[config.mk]
export PLATFORM = ihp-sg13g2
export DESIGN_NAME = timer_irq
export DESIGN_NICKNAME = d
export VERILOG_FILES = /design/src/rtl/timer_irq.sv
export SDC_FILE = /design/constraint.sdc
export NUM_CORES = 1
export LEC_CHECK = 0
export BUFFER_PORTS_ARGS = -buffer_cell sg13g2_buf_2
export CAP_MARGIN = 20
export CORE_ASPECT_RATIO = 1.5
export CORE_MARGIN = 22
export CORE_UTILIZATION = 35
export CTS_BUF_LIST = sg13g2_buf_8
export DETAILED_ROUTE_END_ITERATION = 6
export GPL_TIMING_DRIVEN = 0
export SLEW_MARGIN = 0
export SYNTH_ARGS = -nofsm -noshare
export SYNTH_HDL_FRONTEND = slang
export SYNTH_SLANG_ARGS = --single-unit
[constraint.sdc]
create_clock -name clk -period 1.9 [get_ports clk]
set_input_delay 0.19 -clock clk [delete_from_list [all_inputs] [get_ports clk]]
set_output_delay 0.19 -clock clk [all_outputs]
set_load 0.01 [all_outputs]
[src/rtl/timer_irq.sv]
// rtl/timer_irq.sv - machine timer (mtime/mtimecmp) and gated one-shot interrupt request source
// Optional software interrupt register enabled by defining TIMER_IRQ_MSIP_EN.
module timer_irq #(
  parameter int unsigned PRESCALE      = 1,
  parameter logic [63:0] MTIME_ADDR    = 64'h0200_BFF8,
  parameter logic [63:0] MTIMECMP_ADDR = 64'h0200_4000
) (
  input  logic        clk,
  input  logic        rst,
  input  logic        we_i,
  input  logic [63:0] waddr_i,
  input  logic [63:0] wdata_i,
  input  logic [63:0] raddr_i,
  output logic [63:0] rdata_o,
  input  logic [63:0] csr_mstatus,
  input  logic [63:0] csr_mie,
  input  logic        irq_ack_i,
  output logic        irq_o,
  output logic [63:0] irq_cause_o,
  output logic [63:0] mtime_o
);

  localparam logic [63:0] MSIP_ADDR  = 64'h0200_0000;
  localparam logic [63:0] CAUSE_MTI  = 64'h8000_0000_0000_0007;
  localparam logic [63:0] CAUSE_MSI  = 64'h8000_0000_0000_0003;
  localparam logic [15:0] PRESC_LAST = 16'(PRESCALE - 1);

  typedef enum logic [1:0] {S_IDLE, S_REQ, S_WAIT_CLR} state_e;

  state_e      state_q, state_d;
  logic [15:0] presc_q, presc_d;
  logic [63:0] mtime_q, mtime_d;
  logic [63:0] mtimecmp_q, mtimecmp_d;
  logic [63:0] rdata_q, rdata_d;
  logic        mtip_q, mtip_d;
  logic        irq_q, irq_d;
  logic [63:0] cause_q, cause_d;
  logic        tick, wr_mtime, wr_cmp;
  logic        msip, en, sw_en, req;
  logic [63:0] req_cause;
  logic        unused_csr;

  assign unused_csr = ^{csr_mstatus[63:4], csr_mstatus[2:0], csr_mie[63:8], csr_mie[6:4], csr_mie[2:0]};

`ifdef TIMER_IRQ_MSIP_EN
  logic msip_q, msip_d;

  always_comb begin
    msip_d = msip_q;
    if (we_i && (waddr_i == MSIP_ADDR)) msip_d = wdata_i[0];
  end

  always_ff @(posedge clk) begin
    if (!rst) msip_q <= 1'b0;
    else      msip_q <= msip_d;
  end

  assign msip = msip_q;
`else
  assign msip = 1'b0;
`endif

  always_comb begin
    tick       = (presc_q == PRESC_LAST);
    wr_mtime   = we_i && (waddr_i == MTIME_ADDR);
    wr_cmp     = we_i && (waddr_i == MTIMECMP_ADDR);
    presc_d    = tick ? 16'd0 : presc_q + 16'd1;
    mtime_d    = tick ? mtime_q + 64'd1 : mtime_q;
    // A software write to mtime wins over the increment and restarts the prescale period.
    if (wr_mtime) begin
      mtime_d = wdata_i;
      presc_d = 16'd0;
    end
    mtimecmp_d = wr_cmp ? wdata_i : mtimecmp_q;
    mtip_d     = (mtime_q >= mtimecmp_q);
    rdata_d    = 64'd0;
    if (raddr_i == MTIME_ADDR)         rdata_d = mtime_q;
    else if (raddr_i == MTIMECMP_ADDR) rdata_d = mtimecmp_q;
    else if (raddr_i == MSIP_ADDR)     rdata_d = {63'd0, msip};
  end

  always_ff @(posedge clk) begin
    if (!rst) begin
      presc_q    <= 16'd0;
      mtime_q    <= 64'd0;
      mtimecmp_q <= 64'hFFFF_FFFF_FFFF_FFFF;
      rdata_q    <= 64'd0;
      mtip_q     <= 1'b0;
      irq_q      <= 1'b0;
      cause_q    <= 64'd0;
    end else begin
      presc_q    <= presc_d;
      mtime_q    <= mtime_d;
      mtimecmp_q <= mtimecmp_d;
      rdata_q    <= rdata_d;
      mtip_q     <= mtip_d;
      irq_q      <= irq_d;
      cause_q    <= cause_d;
    end
  end

  assign en        = csr_mstatus[3] & csr_mie[7] & mtip_q;
  assign sw_en     = csr_mstatus[3] & csr_mie[3] & msip;
  assign req       = en | sw_en;
  assign req_cause = sw_en ? CAUSE_MSI : CAUSE_MTI;

  always_ff @(posedge clk) begin
    if (!rst) state_q <= S_IDLE;
    else      state_q <= state_d;
  end

  always_comb begin
    state_d = state_q;
    case (state_q)
      S_IDLE:     if (req) state_d = S_REQ;
      S_REQ: begin
        if (irq_ack_i) state_d = S_WAIT_CLR;
        else if (!req) state_d = S_IDLE;
      end
      // Held until the match condition is gone so one match yields one request.
      S_WAIT_CLR: if (!mtip_q && !msip) state_d = S_IDLE;
      default:    state_d = S_IDLE;
    endcase
  end

  always_comb begin
    irq_d   = 1'b0;
    cause_d = cause_q;
    case (state_q)
      S_IDLE: begin
        if (req) begin
          irq_d   = 1'b1;
          cause_d = req_cause;
        end
      end
      S_REQ: begin
        if (irq_ack_i) begin
          irq_d = 1'b0;
        end else if (!req) begin
          cause_d = 64'd0;
        end else begin
          irq_d   = 1'b1;
          cause_d = req_cause;
        end
      end
      default: irq_d = 1'b0;
    endcase
  end

  assign rdata_o     = rdata_q;
  assign irq_o       = irq_q;
  assign irq_cause_o = cause_q;
  assign mtime_o     = mtime_q;

endmodule

Word level (Yosys, flattened, before mapping) --
Index checks and enable logic that the tools add are counted.
Operators by class: shift operators 0, multiply operators 0, bitwise operators 3, muxes and demuxes 16, div/mod/pow operators 0, add/sub/neg operators 2, equal/unequal tests 10, reductions and logical operators 9, magnitude comparators 1
Operator list (number):
- $mux 64 | 7
- $eq 64x26->1 const B | 4
- $pmux 64 s2 | 1
- $add 64x1->64 const B | 1
- $ge 64x64->1 | 1
- $add 16x1->16 const B | 1
- $logic_not 16->1 | 1
- $mux 2 | 4
- $ne 2x2->1 const B | 3
- $pmux 2 s3 | 1
- $reduce_and 3->1 | 2
- $reduce_bool 2->1 | 2
- $ne 3x3->1 const B | 1
- $reduce_or 3->1 | 1
- $and 1x1->1 | 2
- $eq 2x1->1 const B | 1
- $eq 2x2->1 const B | 1
- $logic_and 1x1->1 | 2
- $logic_not 2->1 | 1
- $mux 1 | 2
- $pmux 1 s2 | 1
- $not 1->1 | 1
Storage, ports and cells: memories kept 0, register bits after elaboration 276, memory bits (writable) 0, memory bits (read-only) 0, output and inout bits 193, logic and storage cells 49, latch bits 0

Logic depth before layout (Yosys ltp) --
Gate-level depths: netlist (run 1).
word-level depth 5, gate-level depth with buffers 12

Worst setup path before layout (run 1) --
Ideal clock, no wire load.
kind reg-to-reg, start point register mtime_q[3], in the netlist mtime_o[3], end point register mtime_q[60], in the netlist mtime_o[60], data arrival time 1.854 ns, required time 1.783 ns, stages on the path, launching flop included 13, path slack -0.071 ns, clock period less this slack 1.971 ns, buffers on the path 3, path through dfrbpq_1 > buf_16 > and4_1 > nand4_1 > nor4_2 > nand4_1 > buf_4 > nor3_2 > buf_8 > nand4_1 > xnor2_1 > a21oi_1 > and2_1
Between the ends: longest elaborated chain between the ends 3
Ends and longest elaborated chain:
- from (decl) | line 32 | logic [63:0] mtime_q, mtime_d;
- from (signal assigned) | line 93 | mtime_q <= mtime_d;
- $add 64x1->64 | line 68 | mtime_d = tick ? mtime_q + 64'd1 : mtime_q;
- $mux 64 | line 68
- $mux 64 | line 70 | if (wr_mtime) begin
No other way between the ends. The select of a mux whose other input is x is not followed. A chain may end at the register's enable or synchronous reset.

Worst setup path after layout (run 1) --
start point register mtime_q[22], in the netlist mtime_o[22], end point register mtime_q[54], in the netlist mtime_o[54]
The elaborated chain is that of the path after synthesis.

==> key figures, run 1 <==
Outcome
  – Run status: finished, violations left
  – Failing checks: negative setup slack

Yosys
  – Mapped Area: 0.0219 mm^2
  – Sequential element share of the synthesized area: 47.7%
  – Syn Area/Cell: 15.1 um^2
  – Yosys cell types: 35
  – Synthesis Warnings: 1
  – Gate Count Post-Synth: 1449
  – Seq cells post-synth: 213

Floorplan
  – Tap cell count: 0
  – Starting density of the core: 35.5%
  – Num rows: 80
  – Die H: 350 um
  – Die ar.: 0.0869 mm^2
  – Die Width: 248 um
  – I/O pins: 517
  – Core area: 0.0617 mm^2

Timing
  – Max-slew violation count: 0
  – Final WS setup: -0.193 ns
  – Worst Tran Pin Value: 0.516 ns
  – Final setup fails: 16
  – Crit path time final: 2.09 ns
  – Final period util: 110%
  – Final Skew: 0.0106 ns
  – RSZ-0062 raised after global routing: yes
  – Fmax: 0.478 GHz
  – Final Hold Vio Count: 0
  – Relative slew slack: 79.4%
  – Max-fanout violation count: 0

Power
  – Overall Power: 0.00876 W
  – VDD IR max: 7.28 mV
  – P per Cell Area: 303 mW/mm^2
  – Static Leak: 2180 nW

Worst setup path
  – Crit path launch type: register
  – WP data arrival: 2.25 ns
  – Slowest stage delay, CP: 0.28 ns
  – CP max FO: 8
  – CP Data Required Time: 2.06 ns
  – Most used cell along the critical path: nand4_1
  – Cell Chain, Critical Path: nand4_1 > buf_2 > nor4_2 > and2_1 > nand4_1 > buf_4 > nor3_2 > buf_8 > buf_16 > buf_2 > buf_16 > nand4_1 > xnor2_1 > nor2b_1 > nor3_1
  – Crit end category: register
  – Slowest-stage cell, CP: dfrbpq_1
  – CP Class: reg2reg

Clock network
  – Clock transition at path regs: 0.04 ns
  – Root Driver: buf_8
  – CTS HTree Levels: 2
  – Cts hold-fix bufs: 0
  – Skew-Pair Late Insertion Delay: 0.29 ns
  – # clock sinks: 213
  – CTS tree: done
  – CTS max path bufs: 3
  – CTS buffer count: 32

Drt
  – Metal3 wire length: 28600 um
  – Metal4 routed WL: 4290 um
  – Routed wire length: 68300 um
  – Top Metal Used: Metal5
  – DRC: 0
  – DR WL/cell: 31.0 um
  – First DRT Iteration DRCs: 705
  – Metal2 wire length: 35400 um
  – DRT Pass-1 Iters: 5
  – DR vias: 12251
  – Antenna Nets Post-Route: 0
  – Via density: 5.55

Placement
  – GP Congestion: 0.673
  – PortBufs: 330
  – Area post-placement: 0.0274 mm^2
  – DP HPWL: 56300 um

Flow run
  – Max-cap viol count: 0

Final layout
  – Layout net count: 2530
  – Diodes inserted: 0
  – Syn-to-layout area delta: 32.2%
  – Commonest non-fill, non-tap cell in the layout: buf_2
  – Share of post-route cells with drive strength above 1: 21.8%
  – Design area: 0.0289 mm^2
  – Commonest cells after routing, fill and taps aside: buf_2, buf_1, tiehi

Min path
  – Worst hold path class: in2reg

Global routing
  – Antenna violations before repair: 0
  – Global-route wire length before repair: 95800 um
  – Vias in the first global route: 12153
  – Gr ovfl total: 0
  – Largest net degree at the start of global routing: 9
  – Overall routing resource usage: 10.1%
## Yosys cell counts (all sizes together)
master	count	share of area, %
or2	5	0.21
nand4	35	1.7
nor3	31	1.4
nand3	95	3.9
nand3b	11	0.64
nor2b	43	1.8
or4	2	0.13
and2	30	1.2
o21ai	66	2.7
buf	178	7.5
a21o	3	0.17
a21oi	44	1.8
tiehi	1	0.033
xor2	39	2.6
nor2	167	5.6
nand2	196	6.5
a221oi	7	0.46
xnor2	56	3.7
and3	10	0.58
dlygate4sd2	1	0.066
dfrbpq	213	48
nand2b	42	1.7
inv	43	1.1
tielo	1	0.033
mux2	2	0.17
and4	8	0.53
nor4	49	2.5
a22oi	71	3.5
## final cells by class
type                            instances  area (um^2)
Timing Repair Buffer                  470         4270
Buffer                                161         1450
Clock buffer                           34          802
Fill cell                            3815        32700
Sequential cell                       213        10500
Multi-Input combinational cell       1012         9740
Inverter                               43          234
Tie cell                              273         1980
## final timing paths
path	startpoint	endpoint	slack [ns]	cells after the start
worst max-delay path	mtime_o[22]	mtime_o[54]	-0.19	15
worst min-delay path	wdata_i[63]	mtime_o[63]	0.09	3
worst max register to register	mtime_o[22]	mtime_o[54]	-0.19	15
worst min register to register	state_q[0]	irq_cause_o[2]	0.28	1
## power by group
group / switching [W] / internal, W
combinational: 0.000237 / 0.000162
sequential: 0.00000242 / 0.00587
clock: 0.00116 / 0.00132
## critical path: cells and delay by family, from the launching register on
family / cells / cell delay [ns]
flip-flops: 1 / 0.28
XOR/XNOR: 1 / 0.12
buffers and inverters: 6 / 0.61
AND/OR/NAND/NOR: 8 / 0.96
## repair_timing
item                                    in CTS  in global routing
setup buffers                               43                 33
endpoints found under the hold margin        0                  0
pin swaps                                   18                 49
cloned                                       0                  0
resized for setup                           51                 55
endpoints found under the setup margin      90                 89
## sequential cells by signal, indices dropped and copies added (netlist names)
name,cells
presc_q,16
mtime_o,64
irq_cause_o,1
mtimecmp_q,64
state_q,2
irq_o,1
mtip_q,1
rdata_o,64
## cell families (layout without fill, tap and decap cells)
family	Yosys count	count (layout)	synth area share (%)
AOI/OAI and AO/OA	191	191	8.72
DFF	213	213	47.7
buffers and inverters	222	708	8.59
muxes	2	2	0.166
other	2	273	0.0663
and+or+nand+nor	724	724	28.5
xor gates and xnor gates	95	95	6.30
## metrics by stage
step                      worst slack (ns)  setup TNS [ns]  utilization, %  hold slack, ns  instances
final                               -0.193           -1.78            46.9          0.0938       2206
after detailed placement             -1.06          -54.46            44.4           0.272       2120
after global placement              -0.971          -32.61            43.5           0.268       2050
after global routing                -0.304           -5.26            46.9          0.0650       2206
after floorplan                    -0.0116         -0.0146               -           0.257       1720
after CTS                           -0.200           -2.39            46.2          0.0744       2183
## metal layers
metal   track usage [%]  up-vias
Metal4            0.950        3
Metal3             14.9      478
Metal5                0        -
Metal2             25.7     5527
Metal1                -     6243
Note: power is estimated with default switching activity, not from simulation.
==> inputs of run 2 (changes only) <==
--- a/config.mk
+++ b/config.mk
@@ -9,2 +9,4 @@
 export CAP_MARGIN = 20
+export CELL_PAD_IN_SITES_DETAIL_PLACEMENT = 0
+export CELL_PAD_IN_SITES_GLOBAL_PLACEMENT = 1
 export CORE_ASPECT_RATIO = 1.5
@@ -15,2 +17,3 @@
 export GPL_TIMING_DRIVEN = 0
+export PLACE_DENSITY_LB_ADDON = 0.1
 export SLEW_MARGIN = 0
==> constraint.sdc (replaced) <==
create_clock -name clk -period 1.9 [get_ports clk]
set_input_delay 0 -clock clk [delete_from_list [all_inputs] [get_ports clk]]
set_output_delay 0 -clock clk [all_outputs]
set_load 0.01 [all_outputs]
==> run 2 against run 1 <==
  * The run still ends with negative setup slack unresolved
  * Non-clock buffer count up 46
  * Global-route usage rose by 0.35 points
  * Count of clock-buffer cells in the layout unchanged
  * Critical endpoint is now mtime_o[57]
  * Largest power group unchanged
==> key figures, run 2 (synthesis gave the netlist of run 1 again) <==
Flow run
  – Max-cap viol count: 0

Timing
  – Final Hold Vio Count: 0
  – Max-slew violation count: 0
  – Final period util: 107%
  – Fmax: 0.491 GHz
  – RSZ-0062 raised after global routing: yes
  – Worst Tran Pin Value: 0.397 ns
  – Final WS setup: -0.135 ns
  – Max-fanout violation count: 0
  – Crit path time final: 2.04 ns
  – Relative slew slack: 84.2%
  – Final Skew: 0.0147 ns
  – Final setup fails: 19

Floorplan
  – I/O pins: 517
  – Num rows: 80
  – Tap cell count: 0
  – Die ar.: 0.0869 mm^2
  – Die Width: 248 um
  – Core area: 0.0617 mm^2
  – Die H: 350 um
  – Starting density of the core: 35.5%

Placement
  – GP Congestion: 0.662
  – DP HPWL: 57100 um
  – PortBufs: 330
  – Inst Count DP: 2120

Global routing
  – Overall routing resource usage: 10.4%
  – Gr ovfl total: 0
  – Largest net degree at the start of global routing: 9
  – Antenna violations before repair: 0
  – Global-route wire length before repair: 99200 um
  – Vias in the first global route: 12169

Drt
  – Antenna Nets Post-Route: 0
  – DRT Pass-1 Iters: 4
  – DRC: 0
  – DR WL/cell: 31.0 um
  – Routed wire length: 69800 um
  – First DRT Iteration DRCs: 508
  – DR vias: 11982
  – Via density: 5.32

Final layout
  – Commonest cells after routing, fill and taps aside: buf_2, buf_1, tiehi
  – Syn-to-layout area delta: 36.0%
  – Layout net count: 2576
  – Cell Count, Final, Fillers Out: 2252
  – Commonest non-fill, non-tap cell in the layout: buf_2
  – Share of post-route cells with drive strength above 1: 20.3%
  – Diodes inserted: 0

Clock network
  – Skew-Pair Late Insertion Delay: 0.29 ns
  – CTS HTree Levels: 2
  – CTS tree: done
  – # clock sinks: 213
  – CTS max path bufs: 3
  – Clock transition at path regs: 0.04 ns
  – Root Driver: buf_8
  – CTS buffer count: 32

Worst setup path
  – Crit end category: register
  – Reg2Reg Setup Slack: -0.14 ns
  – CP max FO: 7
  – CP Class: reg2reg
  – WP data arrival: 2.20 ns
  – Critical path origin: mtime_o[17]
  – R2r startpoint: mtime_o[17]
  – CP Data Required Time: 2.07 ns
  – Crit path launch type: register

Min path
  – Hold Startpoint: rst
  – Worst hold path class: in2reg

Power
  – Static Leak: 2120 nW
  – Overall Power: 0.00886 W
  – VDD IR max: 5.29 mV
  – P per Cell Area: 298 mW/mm^2

Outcome
  – Run status: finished, violations left
  – Failing checks: negative setup slack
[run 2: cell types whose count changed in the layout (fill, tap and decap cells not counted), moves of 2 or more]
cell and change:
dfrbpq_2 +2, nor2_1 +3, nor2_2 -3, buf_4 -2
buf_2 -13, buf_1 -5, nand2_1 +5, dfrbpq_1 -2
nand2_2 -5, dlygate4sd3_1 +68
[run 2: worst paths after layout]
path / depth (start not counted) / endpoint
min: 5 / mtime_o[63]
max: 14 / mtime_o[57]
max reg2reg: 14 / mtime_o[57]
min reg2reg: 2 / mtimecmp_q[53]
[run 2: through the flow]
stage          setup WS, ns  setup TNS (ns)  util [%]  cell area [um^2]  hold slack [ns]
3_5_place_dp         -0.774          -24.71      44.4             27400            0.204
2_1_floorplan       -0.0116         -0.0146         -             23900            0.105
5_1_grt              -0.281           -5.27      48.3             29800           0.0808
3_3_place_gp         -0.843          -19.36      43.5             26900            0.201
6_report             -0.135           -1.24      48.3             29800           0.0910
4_1_cts              -0.128          -0.866      48.0             29600           0.0654
[run 2: what timing repair did]
item	4_1_cts	5_1_grt
hold buffers	68	0
pin swaps	21	22
hold endpoints to repair	131	0
setup buffers	35	16
resized for setup	42	32
endpoints found under the setup margin	50	46
[run 2: layout make-up]
class                      instances  area, um^2
multi-input combinational       1012        9700
clock buffer                      34         802
buffer                           159        1430
sequential                       213       10500
tie                              273        1980
timing repair buffer             518        5150
fill                            3825       31900
inverter                          43         234
[run 2: metal layers]
metal	routed length, um	share of wire (%)	track usage (%)
Metal2	38300	55	27.1
Metal3	29500	42	15.6
Metal4	2030	2.9	0.171
Metal5	17	0.024	0
[run 2: power breakdown]
part,switching (W),total [W],internal (W)
Clock,0.00118,0.00250,0.00132
Sequential,0.00000214,0.00587,0.00587
Combinational,0.000250,0.000481,0.000231
Total,0.00144,0.00886,0.00742
[run 2: critical path: stages (launching register included)]
cell and delay, ns:
dfrbpq_1 0.26, and3_1 0.20, and3_1 0.18, and3_2 0.18
nand4_1 0.19, buf_4 0.13, nor3_2 0.09, buf_8 0.11
buf_16 0.06, buf_1 0.10, buf_8 0.09, nand2_2 0.05
xor2_1 0.10, a21oi_1 0.09, and2_1 0.09
==> inputs of run 3 (changes only) <==
- RECOVER_POWER: not set -> 50
- clock period: 1.9 -> 1.7 ns (I/O delays scaled with it)
==> run 3 against run 2 <==
  * The run still ends with negative setup slack unresolved
  * Sequential share of layout area fell by 0.23 points
  * Combinational power grew 14%
  * Clock power is 10% higher
  * Power grew 11%
  * Fmax is 0.59% lower
  * Critical path depth did not move
  * Register-to-register slack got worse by 0.21 ns
  * Cell count rose by 0.71%
  * Via count rose by 1.1%
  * Largest cell class unchanged
==> key figures, run 3 (synthesis gave the netlist of run 1 again) <==
Power
  – VDD IR max: 6.68 mV
  – P per Cell Area: 330 mW/mm^2
  – Static Leak: 2110 nW

Drt
  – Via density: 5.34
  – DRC: 0
  – DR WL/cell: 31.0 um
  – DR vias: 12119
  – First DRT Iteration DRCs: 532
  – Antenna Nets Post-Route: 0
  – DRT Pass-1 Iters: 5
  – Routed wire length: 70200 um

Placement
  – DP HPWL: 57200 um
  – GP Congestion: 0.642
  – PortBufs: 330
  – Inst Count DP: 2120
  – Area post-placement: 0.0274 mm^2
  – Pre-CTS setup slack: -1.07 ns

Clock network
  – CTS tree: done
  – Root Driver: buf_8
  – Clock transition at path regs: 0.04 ns
  – Skew-Pair Late Insertion Delay: 0.28 ns
  – CTS max path bufs: 3
  – CTS buffer count: 32
  – CTS HTree Levels: 2
  – # clock sinks: 213

Flow run
  – Max-cap viol count: 0

Timing
  – Worst Tran Pin Value: 0.369 ns
  – Final Skew: 0.00990 ns
  – Crit path time final: 2.05 ns
  – Final WS setup: -0.347 ns
  – Final period util: 120%
  – Relative slew slack: 85.3%
  – Fmax: 0.489 GHz
  – RSZ-0062 raised after global routing: yes
  – WHS: 0.0567 ns
  – Final setup fails: 48
  – Max-fanout violation count: 0
  – Final Hold Vio Count: 0
  – Max-slew violation count: 0
  – Final setup TNS: -7.93 ns

Worst setup path
  – Crit end category: register
  – Worst r2r path cells: 14
  – WP data arrival: 2.21 ns
  – R2r startpoint: mtime_o[23]
  – Reg2Reg Setup Slack: -0.35 ns
  – CP Class: reg2reg
  – CP Data Required Time: 1.86 ns
  – CP max FO: 6
  – Crit path launch type: register
  – R2R Path End: mtime_o[60]

Floorplan
  – Die Width: 248 um
  – Starting density of the core: 35.5%
  – Die H: 350 um
  – Core area: 0.0617 mm^2
  – Tap cell count: 0
  – Num rows: 80
  – Die ar.: 0.0869 mm^2
  – I/O pins: 517

Global routing
  – Global-route wire length before repair: 99500 um
  – Gr ovfl total: 0
  – Vias in the first global route: 12466
  – Overall routing resource usage: 10.4%
  – Largest net degree at the start of global routing: 9
  – Antenna violations before repair: 0

Outcome
  – Run status: finished, violations left
  – Failing checks: negative setup slack

Final layout
  – Diodes inserted: 0
  – Design area: 0.0299 mm^2
  – Commonest non-fill, non-tap cell in the layout: buf_1
  – Layout net count: 2590
  – Syn-to-layout area delta: 36.8%
  – Share of post-route cells with drive strength above 1: 17.2%
  – Commonest cells after routing, fill and taps aside: buf_1, buf_2, tiehi
  – Cell Count, Final, Fillers Out: 2268

Min path
  – Hold Path Depth: 5
  – Worst hold path class: in2reg
  – Hold EP: irq_cause_o[2]
  – Hold Startpoint: csr_mie[7]
-- run 3: worst max-delay path: stages, from the launching register on --
cell,delay (ns)
dfrbpq_1,0.18
buf_1,0.16
nand4_1,0.20
nor4_2,0.21
and2_1,0.13
nand4_1,0.17
buf_4,0.13
nor3_2,0.09
buf_8,0.11
buf_16,0.07
nand4_1,0.09
buf_4,0.11
xnor2_1,0.09
a21oi_1,0.08
and2_1,0.10
-- run 3: repair_timing --
item	CTS	global route
setup buffers	41	22
endpoints found under the setup margin	101	105
pin swaps	33	36
gates resized for setup	68	43
hold buffers	67	0
hold endpoints to repair	132	0
-- run 3: layer usage --
layer / wire length, um / track usage, % / up-vias
Metal1: - / - / 6366
Metal2: 37800 / 26.2 / 5510
Metal5: 0 / 0 / -
Metal3: 30400 / 16.2 / 243
Metal4: 2070 / 0.432 / 0
-- run 3: worst max-delay path by stage --
stage | from | endpoint | slack, ns | depth (start not counted)
5_1_grt | mtime_o[44] | mtime_o[60] | -0.49 | 14
4_1_cts | presc_q[11] | mtime_o[60] | -0.43 | 15
3_3_place_gp | mtime_o[3] | mtime_o[63] | -0.98 | 10
2_1_floorplan | mtime_o[3] | mtime_o[60] | -0.21 | 12
6_report | mtime_o[23] | mtime_o[60] | -0.35 | 14
3_5_place_dp | mtime_o[2] | mtime_o[60] | -1.07 | 14
-- run 3: final cells by class --
type                            instances  area (um^2)
Buffer                                164         1460
Clock buffer                           33          778
Clock inverter                          3         16.3
Fill cell                            3826        31800
Inverter                               43          236
Multi-Input combinational cell       1012         9820
Sequential cell                       213        10500
Tie cell                              273         1980
Timing Repair Buffer                  527         5190
-- run 3: through the flow --
step	util [%]	power [W]
2_1_floorplan	-	0.00681
3_3_place_gp	43.6	0.00704
3_5_place_dp	44.4	0.00706
4_1_cts	48.3	0.00989
5_1_grt	48.5	0.0101
6_report	48.5	0.00986
-- run 3: power breakdown --
group / switching [W] / internal (W) / total, W
clock network: 0.00131 / 0.00144 / 0.00275
logic: 0.000281 / 0.000266 / 0.000547
registers: 0.00000422 / 0.00656 / 0.00657
